The PDK used here is ASAP7 with modified .lib files: the timing, capacitance and power values were changed, while the .lef, .gds and wire RC files are unchanged. All results below are for the modified .lib, and differ from what the original PDK gives.

File: src/rtl/vga_sink_mon.sv
`default_nettype none
// ============================================================================
// Module   : vga_sink_mon
// Function : VGA receive-side monitor. Recovers pixel coordinates, measures
//            line/frame timing, tracks lock and signs every frame's pixels.
// Revision : 1.0
// ============================================================================
module vga_sink_mon #(
  parameter int H_TOTAL  = 800,
  parameter int V_TOTAL  = 525,
  parameter int H_ACTIVE = 640,
  parameter int V_ACTIVE = 480,
  parameter int SYNC_POL = 0
) (
  input  logic        clk,
  input  logic        rst_n,
  input  logic        hsync,
  input  logic        vsync,
  input  logic        de,
  input  logic [5:0]  rgb,
  output logic        px_valid,
  output logic [9:0]  px_x,
  output logic [9:0]  px_y,
  output logic [5:0]  px_rgb,
  output logic        locked,
  output logic [9:0]  h_meas,
  output logic [9:0]  v_meas,
  output logic [15:0] frame_sig,
  output logic        sig_valid,
  output logic        err,
  output logic [7:0]  err_cnt
);

  localparam logic       c_sync_pol = (SYNC_POL != 0);
  localparam logic [9:0] c_h_total  = 10'(H_TOTAL);
  localparam logic [9:0] c_v_total  = 10'(V_TOTAL);
  localparam logic [9:0] c_h_active = 10'(H_ACTIVE);
  localparam logic [9:0] c_v_active = 10'(V_ACTIVE);
  localparam logic [9:0] c_cnt_max  = 10'h3FF;

  typedef enum logic [1:0] {
    ST_SEARCH = 2'd0,
    ST_TRAIN  = 2'd1,
    ST_LOCKED = 2'd2
  } state_t;

  state_t      r_state, w_state_nxt;

  logic        r_hs_prev, r_vs_prev, r_de_prev;
  logic [9:0]  r_x_cnt, r_y_cnt, r_hcnt, r_line_cnt, r_act_cnt;
  logic        r_have_line;
  logic [15:0] r_sig_acc;

  logic        w_hs_act, w_vs_act, w_hs_lead, w_vs_lead, w_de_fall;
  logic        w_checking, w_chk_h;
  logic [9:0]  w_h_per;
  logic        w_viol_h, w_viol_a, w_viol_v, w_viol;

  // Counters hold at their maximum so a lost sync cannot wrap into a match.
  function automatic logic [9:0] sat_inc10(input logic [9:0] v);
    return (v == c_cnt_max) ? v : v + 10'd1;
  endfunction

  assign w_hs_act  = (hsync == c_sync_pol);
  assign w_vs_act  = (vsync == c_sync_pol);
  assign w_hs_lead = w_hs_act & ~r_hs_prev;
  assign w_vs_lead = w_vs_act & ~r_vs_prev;
  assign w_de_fall = ~de & r_de_prev;

  assign w_checking = (r_state != ST_SEARCH);
  assign w_h_per    = sat_inc10(r_hcnt);
  assign w_chk_h    = w_checking & w_hs_lead & r_have_line;

  assign w_viol_h = w_chk_h & (w_h_per != c_h_total);
  assign w_viol_a = w_checking & w_de_fall & (r_act_cnt != c_h_active);
  assign w_viol_v = w_checking & w_vs_lead &
                    ((r_line_cnt != c_v_total) | (r_y_cnt != c_v_active));
  assign w_viol   = w_viol_h | w_viol_a | w_viol_v;

  assign locked = (r_state == ST_LOCKED);

  always_comb begin
    w_state_nxt = r_state;
    case (r_state)
      ST_SEARCH: if (w_vs_lead) w_state_nxt = ST_TRAIN;
      ST_TRAIN: begin
        if (w_viol)         w_state_nxt = ST_SEARCH;
        else if (w_vs_lead) w_state_nxt = ST_LOCKED;
      end
      ST_LOCKED: if (w_viol) w_state_nxt = ST_SEARCH;
      default:   w_state_nxt = ST_SEARCH;
    endcase
  end

  always_ff @(posedge clk or negedge rst_n) begin
    if (!rst_n) r_state <= ST_SEARCH;
    else        r_state <= w_state_nxt;
  end

  always_ff @(posedge clk or negedge rst_n) begin
    if (!rst_n) begin
      r_hs_prev   <= 1'b0;
      r_vs_prev   <= 1'b0;
      r_de_prev   <= 1'b0;
      r_x_cnt     <= '0;
      r_y_cnt     <= '0;
      r_hcnt      <= '0;
      r_line_cnt  <= '0;
      r_act_cnt   <= '0;
      r_have_line <= 1'b0;
      r_sig_acc   <= '0;
      px_valid    <= 1'b0;
      px_x        <= '0;
      px_y        <= '0;
      px_rgb      <= '0;
      h_meas      <= '0;
      v_meas      <= '0;
      frame_sig   <= '0;
      sig_valid   <= 1'b0;
      err         <= 1'b0;
      err_cnt     <= '0;
    end else begin
      r_hs_prev <= w_hs_act;
      r_vs_prev <= w_vs_act;
      r_de_prev <= de;

      px_valid <= de;
      px_rgb   <= rgb;
      px_x     <= w_hs_lead ? 10'd0 : r_x_cnt;
      px_y     <= r_y_cnt;

      if (w_hs_lead)  r_x_cnt <= de ? 10'd1 : 10'd0;
      else if (de)    r_x_cnt <= sat_inc10(r_x_cnt);

      if (w_hs_lead)  r_hcnt <= '0;
      else            r_hcnt <= sat_inc10(r_hcnt);

      if (w_vs_lead)      r_y_cnt <= '0;
      else if (w_de_fall) r_y_cnt <= sat_inc10(r_y_cnt);

      // A vsync lead that coincides with an hsync lead opens line 1 of the frame.
      if (w_vs_lead)      r_line_cnt <= {9'd0, w_hs_lead};
      else if (w_hs_lead) r_line_cnt <= sat_inc10(r_line_cnt);

      if (w_de_fall)  r_act_cnt <= '0;
      else if (de)    r_act_cnt <= sat_inc10(r_act_cnt);

      if (r_state == ST_SEARCH) r_have_line <= 1'b0;
      else if (w_hs_lead)       r_have_line <= 1'b1;

      if (w_chk_h)                 h_meas <= w_h_per;
      if (w_checking & w_vs_lead)  v_meas <= r_line_cnt;

      if (w_vs_lead) begin
        frame_sig <= r_sig_acc;
        r_sig_acc <= de ? {10'd0, rgb} : 16'd0;
      end else if (de) begin
        r_sig_acc <= {r_sig_acc[14:0], r_sig_acc[15]} ^ {10'd0, rgb};
      end

      sig_valid <= w_vs_lead & (r_state == ST_LOCKED) & ~w_viol;

      err <= w_viol;
      if (w_viol && (err_cnt != 8'hFF)) err_cnt <= err_cnt + 8'd1;
    end
  end

endmodule
`default_nettype wire

File: config.mk
export PLATFORM = asap7
export DESIGN_NAME = vga_sink_mon
export DESIGN_NICKNAME = d
export VERILOG_FILES = /design/src/rtl/vga_sink_mon.sv
export SDC_FILE = /design/constraint.sdc
export NUM_CORES = 1
export LEC_CHECK = 0
export BUFFER_PORTS_ARGS = -buffer_cell BUFx3_ASAP7_75t_R
export CORE_AREA = 0.8 0.8 15.6 15.8
export CORNER = TC
export CTS_CLUSTER_SIZE = 24
export DETAILED_ROUTE_END_ITERATION = 10
export DIE_AREA = 0 0 16.4 16.6
export PLACE_DENSITY_LB_ADDON = 0.08
export SLEW_MARGIN = 20
export SYNTH_ARGS = -nofsm -noshare
export SYNTH_HDL_FRONTEND = slang
export SYNTH_SLANG_ARGS = --single-unit
export TC_NLDM_LIB_FILES = /design/modified/asap7sc7p5t_AO_RVT_TT_nldm_211120.lib /design/modified/asap7sc7p5t_INVBUF_RVT_TT_nldm_220122.lib /design/modified/asap7sc7p5t_OA_RVT_TT_nldm_211120.lib /design/modified/asap7sc7p5t_SIMPLE_RVT_TT_nldm_211120.lib /design/modified/asap7sc7p5t_SEQ_RVT_TT_nldm_220123.lib
File: constraint.sdc
# times in ps, capacitances in fF
create_clock -name clk -period 458 [get_ports clk]
set_clock_uncertainty 15 [all_clocks]
set_input_delay 68.7 -clock clk [delete_from_list [all_inputs] [get_ports clk]]
set_output_delay 68.7 -clock clk [all_outputs]
set_load 2 [all_outputs]
File: asap7_excerpts/config.mk
# Excerpt of asap7/config.mk
# The design's config.mk overrides what is set with ?=.
export DONT_USE_CELLS          = *x1p*_ASAP7* *xp*_ASAP7*
export DONT_USE_CELLS          += SDF* ICG*
export IO_PLACER_H             ?= M4
export IO_PLACER_V             ?= M5
export PLACE_DENSITY ?= 0.60
export MIN_ROUTING_LAYER       ?= M2
export MIN_CLK_ROUTING_LAYER   ?= M4
export MAX_ROUTING_LAYER       ?= M7
File: asap7_excerpts/tech.lef
# Excerpt of asap7/lef/asap7_tech_1x_201209.lef
LAYER M2
  TYPE ROUTING ;
  DIRECTION HORIZONTAL ;
  WIDTH 0.018 ;
  PITCH 0.045 0.036 ;
END M2
LAYER M3
  TYPE ROUTING ;
  DIRECTION VERTICAL ;
  PITCH 0.036 ;
  WIDTH 0.018 ;
END M3
LAYER M4
  TYPE ROUTING ;
  DIRECTION HORIZONTAL ;
  PITCH 0.048 ;
  WIDTH 0.024 ;
END M4
LAYER M5
  TYPE ROUTING ;
  DIRECTION VERTICAL ;
  PITCH 0.048 ;
  WIDTH 0.024 ;
END M5
LAYER M6
  TYPE ROUTING ;
  DIRECTION HORIZONTAL ;
  PITCH 0.064 ;
  WIDTH 0.032 ;
END M6
LAYER M7
  TYPE ROUTING ;
  DIRECTION VERTICAL ;
  PITCH 0.064 ;
  WIDTH 0.032 ;
  TYPE ROUTING ;
  DIRECTION VERTICAL ;
END M7
# Excerpt of asap7/lef/asap7sc7p5t_28_R_1x_220121a.lef
SITE asap7sc7p5t
  CLASS CORE ;
  SIZE 0.054 BY 0.270 ;
END asap7sc7p5t
File: asap7_excerpts/setRC.tcl
# Excerpt of asap7/setRC.tcl
# kohm/um and fF/um, for estimates until the routed wires are extracted.
set_layer_rc -layer M2 -resistance 4.62311E-02 -capacitance 1.84542E-01
set_layer_rc -layer M3 -resistance 3.63251E-02 -capacitance 1.53955E-01
set_layer_rc -layer M4 -resistance 2.03083E-02 -capacitance 1.89434E-01
set_layer_rc -layer M5 -resistance 1.93005E-02 -capacitance 1.71593E-01
set_layer_rc -layer M6 -resistance 1.18619E-02 -capacitance 1.76146E-01
set_layer_rc -layer M7 -resistance 1.25311E-02 -capacitance 1.47030E-01
set_wire_rc -signal -resistance 3.23151E-02 -capacitance 1.73323E-01
set_wire_rc -clock -resistance 5.13971E-02 -capacitance 1.44549E-01
File: asap7_excerpts/modified/cells.lib
/* Modified .lib (not the original ASAP7 values) */
/* Excerpt of the modified library that the flow read. Cells: for some kinds of gate, the type with
   the most instances after synthesis (run 1). It also covers part of the worst setup path after
   layout (run 1). Delay tables are given for some arcs of that path, cut to the rows and columns
   near its slews and loads. Of an arc's conditions, only those that set its delay on the path are
   kept. The other tables are samples, cut to their first index points. Units and nominal
   conditions, the same in each file, are given once. Everything else is left out. */
/* /design/modified/asap7sc7p5t_AO_RVT_TT_nldm_211120.lib (modified) */
library (asap7sc7p5t_AO_RVT_TT_nldm_211120) {
  delay_model : table_lookup;
  capacitive_load_unit (1,ff);
  leakage_power_unit : "1pW";
  time_unit : "1ps";
  voltage_unit : "1V";
  input_threshold_pct_fall : 50;
  input_threshold_pct_rise : 50;
  nom_voltage : 0.7;
  output_threshold_pct_fall : 50;
  output_threshold_pct_rise : 50;
  slew_lower_threshold_pct_fall : 10;
  slew_lower_threshold_pct_rise : 10;
  slew_upper_threshold_pct_fall : 90;
  slew_upper_threshold_pct_rise : 90;
  lu_table_template (delay_template_7x7_x1) {
    variable_1 : input_net_transition;
    variable_2 : total_output_net_capacitance;
  }
  cell (AO21x1_ASAP7_75t_R) {
    area : 0.08748;
    leakage_power () {
      value : 149.24;
    }
    pin (Y) {
      direction : output;
      function : "(A1 * A2) + (B)";
      timing () {
        related_pin : "A1";
        timing_sense : positive_unate;
        timing_type : combinational;
        cell_rise (delay_template_7x7_x1) {
          index_1 ("5, 10, 20");
          index_2 ("0.72, 1.44");
          values ( \
            "20.3625, 24.3591", \
            "21.7155, 25.7102", \
            "24.2008, 28.1998" \
          );
        }
      }
    }
    pin (A1) {
      direction : input;
      capacitance : 0.67279;
    }
    pin (A2) {
      direction : input;
      capacitance : 0.689724;
    }
    pin (B) {
      direction : input;
      capacitance : 0.690592;
    }
  }
}
/* /design/modified/asap7sc7p5t_INVBUF_RVT_TT_nldm_220122.lib (modified) */
library (asap7sc7p5t_INVBUF_RVT_TT_nldm_211120) {
  lu_table_template (delay_template_7x7_x1) {
    variable_1 : input_net_transition;
    variable_2 : total_output_net_capacitance;
  }
  power_lut_template (power_template_7x7_x1) {
    variable_1 : input_transition_time;
    variable_2 : total_output_net_capacitance;
  }
  cell (BUFx2_ASAP7_75t_R) {
    area : 0.0729;
    leakage_power () {
      value : 109.141;
    }
    pin (Y) {
      direction : output;
      function : "A";
      timing () {
        related_pin : "A";
        timing_sense : positive_unate;
        timing_type : combinational;
        cell_rise (delay_template_7x7_x1) {
          index_1 ("5, 10, 20");
          index_2 ("1.44, 2.88");
          values ( \
            "19.3672, 23.159", \
            "21.4002, 25.1123", \
            "25.0947, 28.8319" \
          );
        }
      }
    }
    pin (A) {
      direction : input;
      capacitance : 0.443452;
    }
  }
  cell (INVx1_ASAP7_75t_R) {
    area : 0.04374;
    leakage_power () {
      value : 54.7399;
    }
    pin (Y) {
      direction : output;
      function : "!A";
      timing () {
        related_pin : "A";
        timing_sense : negative_unate;
        timing_type : combinational;
        cell_rise (delay_template_7x7_x1) {
          index_1 ("5, 10, 20");
          index_2 ("0.72, 1.44, 2.88");
          values ( \
            "5.45665, 7.77459, 12.3046", \
            "6.87249, 9.17656, 13.6772", \
            "9.15863, 12.0622, 16.72" \
          );
        }
      }
      internal_power () {
        related_pin : "A";
        rise_power (power_template_7x7_x1) {
          index_1 ("5, 10, 20");
          index_2 ("0.72, 1.44, 2.88");
          values ( \
            "0.113066, 0.116024, 0.118023", \
            "0.1081, 0.110891, 0.111746", \
            "0.106359, 0.108124, 0.111631" \
          );
        }
      }
    }
    pin (A) {
      direction : input;
      capacitance : 0.68812;
    }
  }
}
/* /design/modified/asap7sc7p5t_OA_RVT_TT_nldm_211120.lib (modified) */
library (asap7sc7p5t_OA_RVT_TT_nldm_211120) {
  lu_table_template (delay_template_7x7_x1) {
    variable_1 : input_net_transition;
    variable_2 : total_output_net_capacitance;
  }
  cell (OA21x2_ASAP7_75t_R) {
    area : 0.10206;
    leakage_power () {
      value : 144.036;
    }
    pin (Y) {
      direction : output;
      function : "(A1 * B) + (A2 * B)";
      timing () {
        related_pin : "A1";
        timing_sense : positive_unate;
        timing_type : combinational;
        cell_rise (delay_template_7x7_x1) {
          index_1 ("5, 10");
          index_2 ("1.44, 2.88");
          values ( \
            "16.6176, 19.523", \
            "17.8158, 20.7193" \
          );
        }
      }
    }
    pin (A1) {
      direction : input;
      capacitance : 0.660074;
    }
    pin (A2) {
      direction : input;
      capacitance : 0.69602;
    }
    pin (B) {
      direction : input;
      capacitance : 0.681458;
    }
  }
}
/* /design/modified/asap7sc7p5t_SIMPLE_RVT_TT_nldm_211120.lib (modified) */
library (asap7sc7p5t_SIMPLE_RVT_TT_nldm_211120) {
  lu_table_template (delay_template_7x7_x1) {
    variable_1 : input_net_transition;
    variable_2 : total_output_net_capacitance;
  }
  power_lut_template (power_template_7x7_x1) {
    variable_1 : input_transition_time;
    variable_2 : total_output_net_capacitance;
  }
  cell (AND2x2_ASAP7_75t_R) {
    area : 0.08748;
    leakage_power () {
      value : 188.73;
    }
    pin (Y) {
      direction : output;
      function : "(A * B)";
      timing () {
        related_pin : "B";
        timing_sense : positive_unate;
        timing_type : combinational;
        cell_rise (delay_template_7x7_x1) {
          index_1 ("20, 40");
          index_2 ("1.44, 2.88, 5.76");
          values ( \
            "31.0762, 35.6929, 43.8058", \
            "37.6494, 42.379, 50.5853" \
          );
        }
      }
    }
    pin (A) {
      direction : input;
      capacitance : 0.391494;
    }
    pin (B) {
      direction : input;
      capacitance : 0.426321;
    }
  }
  cell (NAND2x1_ASAP7_75t_R) {
    area : 0.08748;
    leakage_power () {
      value : 68.4266;
    }
    pin (Y) {
      direction : output;
      function : "(!A) + (!B)";
      timing () {
        related_pin : "A";
        timing_sense : negative_unate;
        timing_type : combinational;
        cell_rise (delay_template_7x7_x1) {
          index_1 ("5, 10, 20");
          index_2 ("0.72, 1.44, 2.88");
          values ( \
            "8.61299, 11.0733, 15.8719", \
            "10.0368, 12.5778, 17.3604", \
            "13.0731, 15.5662, 20.4081" \
          );
        }
      }
      internal_power () {
        related_pin : "B";
        rise_power (power_template_7x7_x1) {
          index_1 ("5, 10");
          index_2 ("0.72, 1.44");
          values ( \
            "0.180322, 0.187495", \
            "0.173228, 0.178848" \
          );
        }
      }
    }
    pin (A) {
      direction : input;
      capacitance : 0.841656;
    }
    pin (B) {
      direction : input;
      capacitance : 0.841781;
    }
  }
  cell (NOR2x1_ASAP7_75t_R) {
    area : 0.08748;
    leakage_power () {
      value : 73.0359;
    }
    pin (Y) {
      direction : output;
      function : "(!A * !B)";
    }
    pin (A) {
      direction : input;
      capacitance : 0.901224;
    }
    pin (B) {
      direction : input;
      capacitance : 0.915462;
    }
  }
  cell (NOR3x1_ASAP7_75t_R) {
    area : 0.16038;
    pin (Y) {
      direction : output;
      function : "(!A * !B * !C)";
      timing () {
        related_pin : "C";
        timing_sense : negative_unate;
        timing_type : combinational;
        cell_rise (delay_template_7x7_x1) {
          index_1 ("20, 40");
          index_2 ("2.88, 5.76");
          values ( \
            "26.7753, 39.1992", \
            "31.1195, 43.8202" \
          );
        }
      }
    }
    pin (A) {
      direction : input;
      capacitance : 1.18426;
    }
    pin (B) {
      direction : input;
      capacitance : 1.15039;
    }
    pin (C) {
      direction : input;
      capacitance : 1.11168;
    }
  }
  cell (OR3x1_ASAP7_75t_R) {
    area : 0.08748;
    leakage_power () {
      value : 76.0656;
    }
    pin (Y) {
      direction : output;
      function : "(A) + (B) + (C)";
    }
    pin (A) {
      direction : input;
      capacitance : 0.538273;
    }
    pin (B) {
      direction : input;
      capacitance : 0.503286;
    }
    pin (C) {
      direction : input;
      capacitance : 0.503547;
    }
  }
  cell (OR4x2_ASAP7_75t_R) {
    area : 0.11664;
    pin (Y) {
      direction : output;
      function : "(A) + (B) + (C) + (D)";
      timing () {
        related_pin : "D";
        timing_sense : positive_unate;
        timing_type : combinational;
        cell_rise (delay_template_7x7_x1) {
          index_1 ("40, 80, 160");
          index_2 ("2.88, 5.76");
          values ( \
            "34.772, 41.5632", \
            "43.3535, 50.1619", \
            "54.8066, 61.7606" \
          );
        }
      }
    }
    pin (A) {
      direction : input;
      capacitance : 0.540769;
    }
    pin (B) {
      direction : input;
      capacitance : 0.501935;
    }
    pin (C) {
      direction : input;
      capacitance : 0.498975;
    }
    pin (D) {
      direction : input;
      capacitance : 0.514822;
    }
  }
  cell (OR5x1_ASAP7_75t_R) {
    area : 0.11664;
    pin (Y) {
      direction : output;
      function : "(A) + (B) + (C) + (D) + (E)";
      timing () {
        related_pin : "C";
        timing_sense : positive_unate;
        timing_type : combinational;
        cell_fall (delay_template_7x7_x1) {
          index_1 ("40, 80");
          index_2 ("2.88, 5.76");
          values ( \
            "69.2592, 82.5477", \
            "76.807, 90.238" \
          );
        }
      }
    }
    pin (A) {
      direction : input;
      capacitance : 0.470162;
    }
    pin (B) {
      direction : input;
      capacitance : 0.427397;
    }
    pin (C) {
      direction : input;
      capacitance : 0.425885;
    }
    pin (D) {
      direction : input;
      capacitance : 0.426459;
    }
    pin (E) {
      direction : input;
      capacitance : 0.460409;
    }
  }
  cell (TIEHIx1_ASAP7_75t_R) {
    area : 0.04374;
    leakage_power () {
      value : 0.868065;
    }
    pin (H) {
      direction : output;
      function : "1";
    }
  }
  cell (XOR2x1_ASAP7_75t_R) {
    area : 0.17496;
    pin (Y) {
      direction : output;
      function : "(A * !B) + (!A * B)";
      timing () {
        related_pin : "B";
        timing_sense : positive_unate;
        timing_type : combinational;
        when : "!A";
        cell_rise (delay_template_7x7_x1) {
          index_1 ("20, 40");
          index_2 ("0.72, 1.44");
          values ( \
            "24.0811, 27.2495", \
            "28.6321, 31.8004" \
          );
        }
      }
    }
    pin (A) {
      direction : input;
      capacitance : 1.74685;
    }
    pin (B) {
      direction : input;
      capacitance : 1.75097;
    }
  }
  cell (XOR2x2_ASAP7_75t_R) {
    area : 0.16038;
    leakage_power () {
      value : 272.796;
    }
    pin (Y) {
      direction : output;
      function : "(A * !B) + (!A * B)";
    }
    pin (A) {
      direction : input;
      capacitance : 1.05896;
    }
    pin (B) {
      direction : input;
      capacitance : 1.11784;
    }
  }
}
/* /design/modified/asap7sc7p5t_SEQ_RVT_TT_nldm_220123.lib (modified) */
library (asap7sc7p5t_SEQ_RVT_TT_nldm_220123) {
  lu_table_template (delay_template_7x7) {
    variable_1 : input_net_transition;
    variable_2 : total_output_net_capacitance;
  }
  power_lut_template (passive_power_template_7x1) {
    variable_1 : input_transition_time;
  }
  cell (DFFASRHQNx1_ASAP7_75t_R) {
    area : 0.37908;
    leakage_power () {
      value : 331.838;
    }
    pin (QN) {
      direction : output;
      function : "IQN";
      timing () {
        related_pin : "CLK";
        timing_sense : non_unate;
        timing_type : rising_edge;
        cell_fall (delay_template_7x7) {
          index_1 ("10, 20");
          index_2 ("2.88, 5.76");
          values ( \
            "78.5978, 93.9069", \
            "82.4291, 97.741" \
          );
        }
      }
    }
    pin (CLK) {
      direction : input;
      capacitance : 0.384206;
      internal_power () {
        when : "(!D * !RESETN * !SETN * !QN)";
        rise_power (passive_power_template_7x1) {
          index_1 ("5, 10");
          values ( \
            "0.395181, 0.39088" \
          );
        }
      }
    }
    pin (D) {
      direction : input;
      capacitance : 0.466194;
    }
    pin (RESETN) {
      direction : input;
      capacitance : 0.614026;
    }
    pin (SETN) {
      direction : input;
      capacitance : 0.895944;
    }
    ff (IQN,IQNN) {
      clear : "!SETN";
      clocked_on : "CLK";
      next_state : "!D";
      preset : "!RESETN";
    }
  }
}
# results with the modified .lib
## Word-level counts from Yosys, hierarchy flattened

Cells that the tools add are included.

- Flip-flop bits (word level): 144
- Latch bits: 0
- Memory bits (writable): 0
- Memory bits (read-only): 0
- Bits of input ports: 11
- Output and inout port bits: 74
- Word-level logic and storage cells: 107
- Memories kept: 0

- Add/subtract/negate cells: 6
- $mul: 0
- Divide/modulo/power cells: 0
- $lt $le $gt $ge: 0
- Eq/ne operators: 19
- Shift operators: 0
- Mux-type cells: 26
- Bitwise logic cells: 22
- Reduce and logical (&&, ||, !) cells: 14

Operators by type and width:

| kind | count |
|---|---|
| 10-bit two-way mux | 15 |
| 10-bit by 1-bit adder with 10-bit output, second input constant | 5 |
| 10-bit == test, second input constant | 5 |
| 16-bit two-way mux | 2 |
| 10-bit != test, second input constant | 3 |
| 16-bit by 6-bit bitwise XOR with 16-bit output | 1 |
| 2-bit nonzero test | 7 |
| 1-bit bitwise AND | 12 |
| 10-bit by 9-bit != test with 1-bit output, second input constant | 1 |
| 2-bit != test, second input constant | 5 |
| 8-bit by 1-bit adder with 8-bit output, second input constant | 1 |
| 2-bit two-way mux | 4 |
| 8-bit != test, second input constant | 1 |
| 2-bit AND reduction | 4 |
| 6-bit two-way mux | 1 |
| 1-bit NOT | 6 |
| 2-bit case mux with 3 select lines | 1 |
| 1-bit two-way mux | 3 |
| 3-bit != test, second input constant | 1 |
| 1-bit bitwise OR | 3 |
| 3-bit AND reduction | 1 |
| 2-bit by 1-bit == test with 1-bit output, second input constant | 1 |
| 2-bit == test, second input constant | 1 |
| 2-bit zero test | 1 |
| other kinds (2) | 2 |

## Depth between registers and ports, before layout

Gate-level depths: netlist (run 1).

- Depth after elaboration: 9
- Depth in mapped cells: 9
- Gate-level depth less buffers: 8

## Worst setup path after synthesis (run 1)

No wires, ideal clock.

- Kind: reg-to-reg
- Start point: register r_x_cnt[0]
- End point: register r_x_cnt[6]
- Library setup time: 25.6 ps
- Arrival time: 359.6 ps
- Required time: 417.4 ps
- Path slack: 57.9 ps
- Cell stages (with the launch flop): 7
- Path buffers: 0
- Clock period less this slack: 400.1 ps
- Cell sequence: DFFASRHQNx1 -> OR5x1 -> OR4x1 -> OR3x1 -> AOI21x1 -> OR4x2 -> AND3x2

- Longest elaborated chain between the ends: 4
- Elaborated cells on any way between the ends: 7
- Classes of those cells: add/sub: 1; eq/ne: 2; mux: 3; reduce/logical: 1

Ends and longest elaborated chain:

| element | line | RTL |
|---|---|---|
| start, declared | 50 | `logic [9:0] r_x_cnt, r_y_cnt, r_hcnt, r_line_cnt, r_act_cnt;` |
| start signal, assigned | 132 | `if (w_hs_lead) r_x_cnt <= de ? 10'd1 : 10'd0;` |
| start signal, assigned | 133 | `else if (de) r_x_cnt <= sat_inc10(r_x_cnt);` |
| 10-bit by 1-bit adder with 10-bit output | 61 | `return (v == c_cnt_max) ? v : v + 10'd1;` |
| 10-bit two-way mux | 61 |  |
| 10-bit two-way mux | 133 |  |
| 10-bit two-way mux | 132 |  |

Parallel ways exist; a longest one is shown, timed or not. The select of a mux whose other input is x is not followed.
A chain may end at the register's enable or synchronous reset.

## Worst setup path in the final report (run 1)

- Start point: register r_hcnt[0]
- End point: register r_hcnt[3]

- Longest elaborated chain between the ends: 3
- Elaborated cells on any way between the ends: 4
- Classes of those cells: add/sub: 1; eq/ne: 1; mux: 2

Ends and longest elaborated chain:

| element | line | RTL |
|---|---|---|
| start, declared | 50 |  |
| start signal, assigned | 136 | `else r_hcnt <= sat_inc10(r_hcnt);` |
| 10-bit by 1-bit adder with 10-bit output or 10-bit == test (tied branches) | 61 |  |
| 10-bit two-way mux (*) | 61 |  |
| 10-bit two-way mux (*) | 135 | `if (w_hs_lead) r_hcnt <= '0;` |

Every way passes the cells marked *; elsewhere a longest branch is shown, timed or not.

## Cells and area after synthesis (run 1), for the excerpt's cell types

Instances and area:

| cell | count | total area (um^2) |
|---|---|---|
| DFFASRHQNx1 | 144 | 54.588 |
| INVx1 | 117 | 5.118 |
| NAND2x1 | 53 | 4.636 |
| OA21x2 | 45 | 4.593 |
| OR3x1 | 28 | 2.449 |
| AO21x1 | 27 | 2.362 |
| BUFx2 | 27 | 1.968 |
| AND2x2 | 23 | 2.012 |
| NOR2x1 | 20 | 1.750 |
| XOR2x2 | 11 | 1.764 |
| OR5x1 | 8 | 0.933 |
| NOR3x1 | 3 | 0.481 |
| XOR2x1 | 2 | 0.350 |
| OR4x2 | 2 | 0.233 |
| TIEHIx1 | 1 | 0.044 |
| other types (17) | 114 | 12.903 |
| all cells | 625 | 96.184 |

## Slew, load and delay along the final worst setup path (run 1)

With extracted wires. A load is pins plus wire; the timer also models wire resistance, so a delay can differ from the table's value at that load.

- Kind: reg-to-reg
- Clock arrival at the launching flip-flop: 88.3 ps

Arcs:

| cell | pins | edges | input wire delay (ps) | slew at the input (ps) | output load (fF) | arc delay (ps) |
|---|---|---|---|---|---|---|
| DFFASRHQNx1 | CLK -> QN | rise -> fall | 0.0 | 15.8 | 3.52 | 84.1 |
| OR5x1 | C -> Y | fall -> fall | 0.1 | 49.2 | 3.08 | 71.8 |
| OR2x2 | B -> Y | fall -> fall | 0.3 | 38.0 | 4.37 | 43.6 |
| OR3x2 | C -> Y | fall -> fall | 0.4 | 25.0 | 4.38 | 52.2 |
| NOR3x1 | C -> Y | fall -> rise | 0.4 | 29.4 | 3.48 | 31.3 |
| OR4x2 | D -> Y | rise -> rise | 0.4 | 54.6 | 3.73 | 39.8 |
| XOR2x1 | B -> Y | rise -> rise | 0.2 | 23.8 | 1.36 | 27.7 |
| AND2x2 | B -> Y | rise -> rise | 0.1 | 27.0 | 0.54 | 30.4 |

- Arrival time: 471.3 ps
- Required time: 509.9 ps
- Path slack: 38.6 ps

# results with the modified .lib
==> results of run 1 <==
-- state kept, by name, indices dropped and copies added (netlist names), 2 cells and up --
signal and count:
r_state 2, px_y 10, frame_sig 16, r_hcnt 10, r_act_cnt 10, h_meas 10, r_x_cnt 10, r_sig_acc 16
v_meas 10, err_cnt 8, px_x 10, px_rgb 6, r_y_cnt 10, r_line_cnt 10
-- power by group through the flow --
stage	Combinational [mW]	Sequential (mW)	Clock, mW
after floorplan	0.235	0.623	0
after global placement	0.347	0.627	0
after detailed placement	0.349	0.629	0
after CTS	0.354	0.619	0.460
after global routing	0.370	0.623	0.471
final	0.351	0.618	0.455
-- metal layers --
layer / track usage (%) / up-vias
M1: - / 2379
M4: 2.65 / 62
M6: 0 / 0
M3: 16.4 / 321
M7: 0 / -
M5: 2.35 / 0
M2: 18.4 / 3617
-- area by class of cell --
type	instances	share of cell area (%)
Sequential cell	144	45.4
Multi-Input combinational cell	335	28.6
Timing Repair Buffer	121	8.62
Tie cell	144	5.24
Clock buffer	26	4.89
Inverter	117	4.26
Tap cell	110	2.67
Clock inverter	5	0.316
-- cell families (layout without fill, tap and decap cells) --
logic type             after synthesis  count (layout)  synth area share, %
AO/OA/AOI/OAI                      117             117                 13.0
XOR/XNOR                            22              22                 3.70
flip-flops                         144             144                 56.8
other                                1             144               0.0455
buffers and inverters              145             269                 7.52
AND/OR/NAND/NOR                    196             196                 19.0
-- how the worst min path moves through the flow --
stage | startpoint | to | slack, ps | depth (start not counted)
after floorplan | rst_n | err | 30 | 0
after global placement | err_cnt[7] | err_cnt[7] | 48 | 1
after detailed placement | err_cnt[7] | err_cnt[7] | 49 | 1
after CTS | hsync | r_hs_prev | 4 | 4
after global routing | hsync | r_hs_prev | 4 | 4
final | rst_n | r_sig_acc[4] | 1 | 2
-- cell usage in the layout, fill, tap and decap left out, types with 3 or more instances in the layout --
| master | count |
|---|---|
| TIEHIx1 | 144 |
| AND4x1 | 6 |
| NOR3x1 | 3 |
| AO21x1 | 27 |
| NOR2x1 | 20 |
| NAND2x1 | 53 |
| INVx1 | 117 |
| OR3x1 | 28 |
| OR5x1 | 8 |
| AND3x1 | 21 |
| OR4x1 | 13 |
| BUFx16f | 6 |
| OAI22x1 | 7 |
| AO32x1 | 3 |
| BUFx3 | 98 |
| DFFASRHQNx1 | 144 |
| AOI21x1 | 8 |
| BUFx10 | 18 |
| OA21x2 | 45 |
| XOR2x2 | 11 |
| OAI21x1 | 11 |
| XNOR2x2 | 9 |
| INVx4 | 3 |
| BUFx2 | 21 |
| OR2x2 | 12 |
| OA211x2 | 14 |
| AND2x2 | 23 |
| AND5x1 | 3 |
==> impl_metrics.yaml, run 1 <==
global_routing:
  grtUsageTotal_pct: 8.10
  grt_pass1_vias: 6093
  overflow: 0
  grt_max_degree: 79
  grt_pass1_wl_mm: 2.89
placement:
  place.detailed.hpwl_mm: 1.20
  dpl-instance-area_um2: 112
  dpl.cell_count: 950
  port_buffers: 84
  place_ws_ps: 44.7
  gp_congestion: 0.549
route:
  firstDrtPassIters: 3
  wl_m3_um: 885
  m2_length_um: 662
  wire_per_inst_um: 1.73
  route.detailed.drc: 0
  avgViaCountPerCell: 6.37
  ant_nets: 0
  top_layer: "M5"
  dr.first_iter.drc_count: 153
  m4_length_um: 129
  via_count: 6379
  drt-total-wl_mm: 1.73
power_and_ir_drop:
  p_total_mw: 1.42
  p_sw_mw: 0.340
  clkPwrFrac_pct: 32.0
  seq_power_share_pct: 43.4
  internal_power_mw: 1.08
  p_leak_nw: 80.9
  swShare_pct: 23.9
  p_per_area_mw_per_mm2: 11900
  ir_worst_vdd_uv: 4440
  combPwrFrac_pct: 24.6
cells_and_area:
  syn_to_final_growth_pct: 24.9
  final_layout_size_suffix_gt1_share_pct: 30.5
  multi_input_area_um2: 34.3
  fin_cells: 1002
  regArea_um2: 54.6
  n_antenna_cell: 0
  fillers: 1154
  final_area_um2: 120
  final_nets: 891
  fin_util_pct: 54.9
critical_path:
  worstSetupEndpointType: "flip-flop"
  r2r_slack_ps: 39
  path_buf_inv: 0
  worstSetupPathDepth: 7
  critPathRequiredTime_ps: 510
  cp_max_fo: 5
  rr_endpoint: "r_hcnt[3]"
  r2r-start: "r_hcnt[0]"
  r2r_cells: 7
  arrival_ps: 471
  crit_type: "flip-flop to flip-flop"
  critPathSlowestCell: "DFFASRHQNx1"
  critPathMaxStageDelay_ps: 84
  crit_end: "r_hcnt[3]"
  cp_top_family: "simple AND/OR/NAND/NOR gates"
  path_cells: "OR5x1, OR2x2, OR3x2, NOR3x1, OR4x2, XOR2x1, AND2x2"
  start_kind: "flip-flop"
  startpoint: "r_hcnt[0]"
timing:
  drv_slew: 0
  period_needed_ps: 419
  whs_ps: 1.19
  worst_slew_pin_slew_ps: 203
  rsz0062_at_grt: "false"
  slew_headroom_pct: 36.4
  setup_viol: 0
  final-hold-violation-count: 0
  setup-tns-final_ps: 0
  fmax_mhz: 2380
  setup_slack_ps: 38.6
  fin_crit_sh_pct: 91.6
die:
  die-area_um2: 272
  core_area_um2: 219
  dieHeight_um: 16.6
  start_util_pct: 43.9
  ios: 85
  rows: 55
  fp.dieW_um: 16.4
synthesis:
  syn_inst: 625
  synth_cell_types: 32
  synthFlopType: "DFFASRHQNx1"
  synth_top_cell_area_share_pct: 56.8
  yosysWarnings: 1
  syn_area_um2: 96.2
  synthTopCellsByArea: "DFFASRHQNx1 57%, INVx1 5.3%, NAND2x1 4.8%, OA21x2 4.8%, OR3x1 2.5%"
  synth_common_cells: "144 x DFFASRHQNx1, 117 x INVx1, 53 x NAND2x1"
  seq_area_frac_synth_pct: 56.8
  async_flop_share_pct: 100
  avgSynthCellArea_um2: 0.154
  synth_most_common_cell: "DFFASRHQNx1"
  yosysTopAreaCell: "DFFASRHQNx1"
  ys_seq_elements: 144
cts:
  cts.sinks: 144
  cts_tree: "built"
  cts-buffers-inserted: 17
  hold_buffers: 21
  h-tree-depth: 4
  worstSkewPairLatency_ps: 91
  cts-root-buf: "BUFx4"
  cts_setup_buffers: 0
  cts_resized: 0
  clkTransAtPathRegs_ps: 19
  clockBufferDepth: 2
worst_hold_path:
  hold_class: "input pin to async pin"
status:
  outcome: "finished clean"
job:
  maxCapViolCount: 0
(Power assumes the default switching activity.)
==> run 2, diff against run 1 <==
==> constraint.sdc (replaced) <==
# times in ps, capacitances in fF
create_clock -name clk -period 458 [get_ports clk]
set_clock_uncertainty 15 [all_clocks]
set_input_delay 45.8 -clock clk [delete_from_list [all_inputs] [get_ports clk]]
set_output_delay 45.8 -clock clk [all_outputs]
set_load 2 [all_outputs]
# results with the modified .lib
==> run 2 against run 1 <==
Effect of this change:
- wire length up 2.8%
- maximum frequency down 0.36%
- register-to-register slack worse by 2 ps
- via count up 0.25%
- die area unchanged
- flip-flop and latch count unchanged
- setup slack worse by 1.5 ps
- critical path type unchanged
==> impl_metrics.yaml, run 2 (synthesis results as in run 1) <==
cells_and_area:
  syn_to_final_growth_pct: 24.8
  final_area_um2: 120
  fin_cells: 1015
  fin_util_pct: 54.9
  top_regs: "frame_sig (16), r_sig_acc (16)"
  layout_common_cells: "144 x DFFASRHQNx1, 144 x TIEHIx1, 117 x INVx1"
  final_layout_size_suffix_gt1_share_pct: 31.5
  n_antenna_cell: 0
  final_nets: 903
die:
  dieHeight_um: 16.6
  die-area_um2: 272
  rows: 55
  core_area_um2: 219
  fp.dieW_um: 16.4
  start_util_pct: 43.9
  ios: 85
critical_path:
  r2r-start: "r_x_cnt[3]"
  worstSetupEndpointType: "flip-flop"
  r2r_slack_ps: 37
  path_buf_inv: 0
  r2r_cells: 6
  critPathSlowestCell: "DFFASRHQNx1"
  cp_top_family: "simple AND/OR/NAND/NOR gates"
  rr_endpoint: "r_x_cnt[6]"
  critPathMaxStageDelay_ps: 83
  arrival_ps: 475
  cp_max_fo: 7
  crit_type: "flip-flop to flip-flop"
  path_cells: "OR5x1, OR4x1, OR3x1, AOI21x1, OR4x2, AND3x2"
  critPathRequiredTime_ps: 512
  start_kind: "flip-flop"
route:
  wire_per_inst_um: 1.75
  route.detailed.drc: 0
  drt-total-wl_mm: 1.78
  via_count: 6395
  firstDrtPassIters: 3
  avgViaCountPerCell: 6.30
  m4_length_um: 120
  wl_m3_um: 920
  dr.first_iter.drc_count: 187
  m2_length_um: 678
  ant_nets: 0
power_and_ir_drop:
  p_per_area_mw_per_mm2: 11300
  ir_worst_vdd_uv: 3470
  p_leak_nw: 80.2
  p_total_mw: 1.36
timing:
  drv_slew: 0
  worst_slew_pin_slew_ps: 141
  final-hold-violation-count: 0
  setup_viol: 0
  rsz0062_at_grt: "false"
  setup-tns-final_ps: 0
  slew_headroom_pct: 55.9
  fmax_mhz: 2380
  period_needed_ps: 421
  fin_crit_sh_pct: 91.9
global_routing:
  overflow: 0
  grt_pass1_wl_mm: 2.93
  grt_max_degree: 65
  grt_pass1_vias: 6137
  grtUsageTotal_pct: 8.27
cts:
  clkTransAtPathRegs_ps: 16
  cts_setup_buffers: 0
  cts-root-buf: "BUFx4"
  clockBufferDepth: 2
  cts.sinks: 144
  cts_tree: "built"
  cts-buffers-inserted: 17
  h-tree-depth: 4
  worstSkewPairLatency_ps: 90
status:
  outcome: "finished clean"
placement:
  gp_congestion: 0.544
  place.detailed.hpwl_mm: 1.20
  dpl.cell_count: 949
  port_buffers: 84
  dpl-instance-area_um2: 112
worst_hold_path:
  holdPathEnd: "r_hs_prev"
  hold_class: "input pin to flip-flop"
  hold_path.startpoint: "hsync"
  whs_path_depth: 5
job:
  maxCapViolCount: 0
-- run 2: changes by cell type in the layout (fill, tap and decap cells not counted), moves of 2 or more --
| cell | change |
|---|---|
| BUFx10 | -2 |
| INVx4 | -3 |
| BUFx2 | +14 |
| BUFx8 | +3 |
| INVx2 | +5 |
| BUFx16f | -4 |
-- run 2: area by class of cell --
cell class,count,area (µm²)
fill,1183,98.8
sequential,144,54.6
multi-input combinational,335,34.3
timing repair buffer,133,11.3
tie,144,6.30
inverter,117,5.12
clock buffer,25,4.86
tap,110,3.21
clock inverter,7,0.408
-- run 2: power breakdown --
group / total [mW] / leakage, nW / switching (mW) / internal (mW)
logic: 0.354 / 47.0 / 0.160 / 0.194
clock network: 0.385 / 6.10 / 0.124 / 0.261
registers: 0.618 / 27.1 / 0.0478 / 0.570
-- run 2: stage by stage --
stage | hold slack, ps | setup WS, ps
final | 5.38 | 37.1
after detailed placement | 37.3 | 40.1
after CTS | 3.23 | 43.0
after global routing | 2.09 | 29.8
after floorplan | 6.67 | 57.9
after global placement | 37.2 | 49.9
-- run 2: what timing repair did --
item                       in CTS  in global routing
hold endpoints to repair       87                  0
hold buffers                   34                  0
setup endpoints to repair       0                  0
-- run 2: per-layer routing --
| metal | global-route usage [%] | share of wire (%) |
|---|---|---|
| M2 | 18.7 | 38 |
| M3 | 16.9 | 52 |
| M4 | 2.21 | 6.8 |
| M5 | 2.78 | 3.2 |
| M6 | 0 | 0 |
| M7 | 0 | 0 |
-- run 2: how the worst max path moves through the flow --
stage,cells after the start,startpoint,end
floorplan,6,r_x_cnt[0],r_x_cnt[6]
CTS,7,r_hcnt[2],r_hcnt[3]
global placement,7,r_hcnt[2],r_hcnt[3]
global route,7,r_hcnt[2],r_hcnt[3]
detailed placement,6,r_x_cnt[3],r_x_cnt[6]
finish,6,r_x_cnt[3],r_x_cnt[6]
-- run 2: tightest hold or removal path: cells and delay by family --
kind,cells,cell delay [ps]
buffers and inverters,5,81
==> run 3, diff against run 2 <==
CORE_AREA = 0.8 0.8 13.3 18.4   (was 0.8 0.8 15.6 15.8)
DIE_AREA = 0 0 14.1 19.2   (was 0 0 16.4 16.6)
# results with the modified .lib
==> run 3 against run 2 <==
Effect of this change:
- die area fell by 0.56%
- via count fell by 1.2%
- first-iteration DRC count fell by 30%
- power rose by 7.6%
- highest routed layer unchanged
- core utilization rose by 0.92 points
- largest cell class unchanged
- combinational power barely moved
==> impl_metrics.yaml, run 3 (synthesis results as in run 1) <==
critical_path:
  arrival_ps: 472
  worstSetupEndpointType: "flip-flop"
  crit_type: "flip-flop to flip-flop"
  start_kind: "flip-flop"
  rr_endpoint: "r_hcnt[3]"
  r2r_cells: 7
  critPathRequiredTime_ps: 511
  r2r_slack_ps: 40
  r2r-start: "r_hcnt[0]"
  cp_max_fo: 5
global_routing:
  overflow: 0
  grt_max_degree: 50
  grt_pass1_wl_mm: 2.89
  grtUsageTotal_pct: 8.31
  grt_pass1_vias: 6199
cts:
  worstSkewPairLatency_ps: 91
  cts-root-buf: "BUFx4"
  cts-buffers-inserted: 17
  h-tree-depth: 4
  cts.sinks: 144
  clockBufferDepth: 2
  cts_tree: "built"
  clkTransAtPathRegs_ps: 16
cells_and_area:
  final_layout_size_suffix_gt1_share_pct: 31.5
  n_antenna_cell: 0
  multi_input_area_um2: 34.3
  layout_common_cells: "144 x DFFASRHQNx1, 144 x TIEHIx1, 117 x INVx1"
  regArea_um2: 54.6
  fin_cells: 1035
  syn_to_final_growth_pct: 26.9
  final_nets: 903
  top_regs: "frame_sig (16), r_sig_acc (16)"
  fillers: 1180
route:
  avgViaCountPerCell: 6.10
  route.detailed.drc: 0
  dr.first_iter.drc_count: 131
  via_count: 6318
  ant_nets: 0
  wire_per_inst_um: 1.68
  drt-total-wl_mm: 1.74
  firstDrtPassIters: 4
power_and_ir_drop:
  p_leak_nw: 82.2
  p_per_area_mw_per_mm2: 12000
  ir_worst_vdd_uv: 3510
die:
  dieHeight_um: 19.2
  ios: 85
  fp.dieW_um: 14.1
  die-area_um2: 271
  start_util_pct: 43.9
  rows: 65
  core_area_um2: 219
timing:
  fmax_mhz: 2390
  slew_headroom_pct: 48.5
  setup_viol: 0
  worst_slew_pin_slew_ps: 165
  setup-tns-final_ps: 0
  period_needed_ps: 418
  fin_crit_sh_pct: 91.3
  rsz0062_at_grt: "false"
  drv_slew: 0
  final-hold-violation-count: 0
placement:
  gp_congestion: 0.564
  place.detailed.hpwl_mm: 1.21
  port_buffers: 84
  dpl.cell_count: 970
worst_hold_path:
  hold_path.startpoint: "vsync"
  hold_class: "input pin to flip-flop"
  holdPathEnd: "r_vs_prev"
  whs_path_depth: 4
job:
  maxCapViolCount: 0
status:
  outcome: "finished clean"
==> run 3: critical path, cell delays in order, from the launching register on <==
cell	delay [ps]
DFFASRHQNx1	84
OR5x1	72
OR2x2	44
OR3x2	52
NOR3x1	30
OR4x2	39
XOR2x1	28
AND2x2	30
==> run 3: area by class of cell <==
| cell class | instances | share of cell area [%] |
|---|---|---|
| Clock inverter | 3 | 0.191 |
| Inverter | 117 | 4.19 |
| Tap cell | 130 | 3.10 |
| Tie cell | 144 | 5.16 |
| Multi-Input combinational cell | 335 | 28.1 |
| Sequential cell | 144 | 44.7 |
| Timing Repair Buffer | 133 | 9.15 |
| Clock buffer | 29 | 5.39 |
==> run 3: worst max path at each step <==
stage	from	depth (start not counted)	endpoint
5_1_grt	r_hcnt[0]	7	r_hcnt[3]
3_5_place_dp	r_hcnt[0]	7	r_hcnt[3]
2_1_floorplan	r_x_cnt[0]	6	r_x_cnt[6]
4_1_cts	r_hcnt[0]	7	r_hcnt[3]
6_report	r_hcnt[0]	7	r_hcnt[3]
3_3_place_gp	r_hcnt[2]	7	r_hcnt[3]
==> run 3: where the power goes <==
group	switching, mW	internal [mW]	total [mW]
Sequential	0.0481	0.570	0.618
Clock	0.132	0.358	0.491
Combinational	0.158	0.193	0.352
==> run 3: metrics by stage <==
| step | hold WS, ps | total power, mW | instance area [µm²] | setup WS [ps] | utilization [%] |
|---|---|---|---|---|---|
| CTS | 0.00841 | 1.47 | 122 | 40.2 | 55.8 |
| finish | 3.11 | 1.46 | 122 | 39.7 | 55.8 |
| global placement | 37.3 | 0.974 | 113 | 48.9 | 51.6 |
| floorplan | 6.67 | 0.858 | 102 | 57.9 | - |
| detailed placement | 37.2 | 0.978 | 113 | 45.7 | 51.6 |
| global route | 0.136 | 1.50 | 122 | 30.4 | 55.8 |
==> run 3: routing by layer <==
| layer | wire (µm) | GRT usage [%] | up-vias |
|---|---|---|---|
| M1 | - | - | 2403 |
| M5 | 53 | 2.81 | 0 |
| M2 | 629 | 17.4 | 3573 |
| M3 | 925 | 17.8 | 289 |
| M7 | 0 | 0 | - |
| M4 | 130 | 2.68 | 53 |
| M6 | 0 | 0 | 0 |
==> run 3: what timing repair did <==
action | in CTS | in global routing
hold buffers | 33 | 0
endpoints found under the hold margin | 103 | 0
resized for setup | 0 | 0
setup buffers | 0 | 0
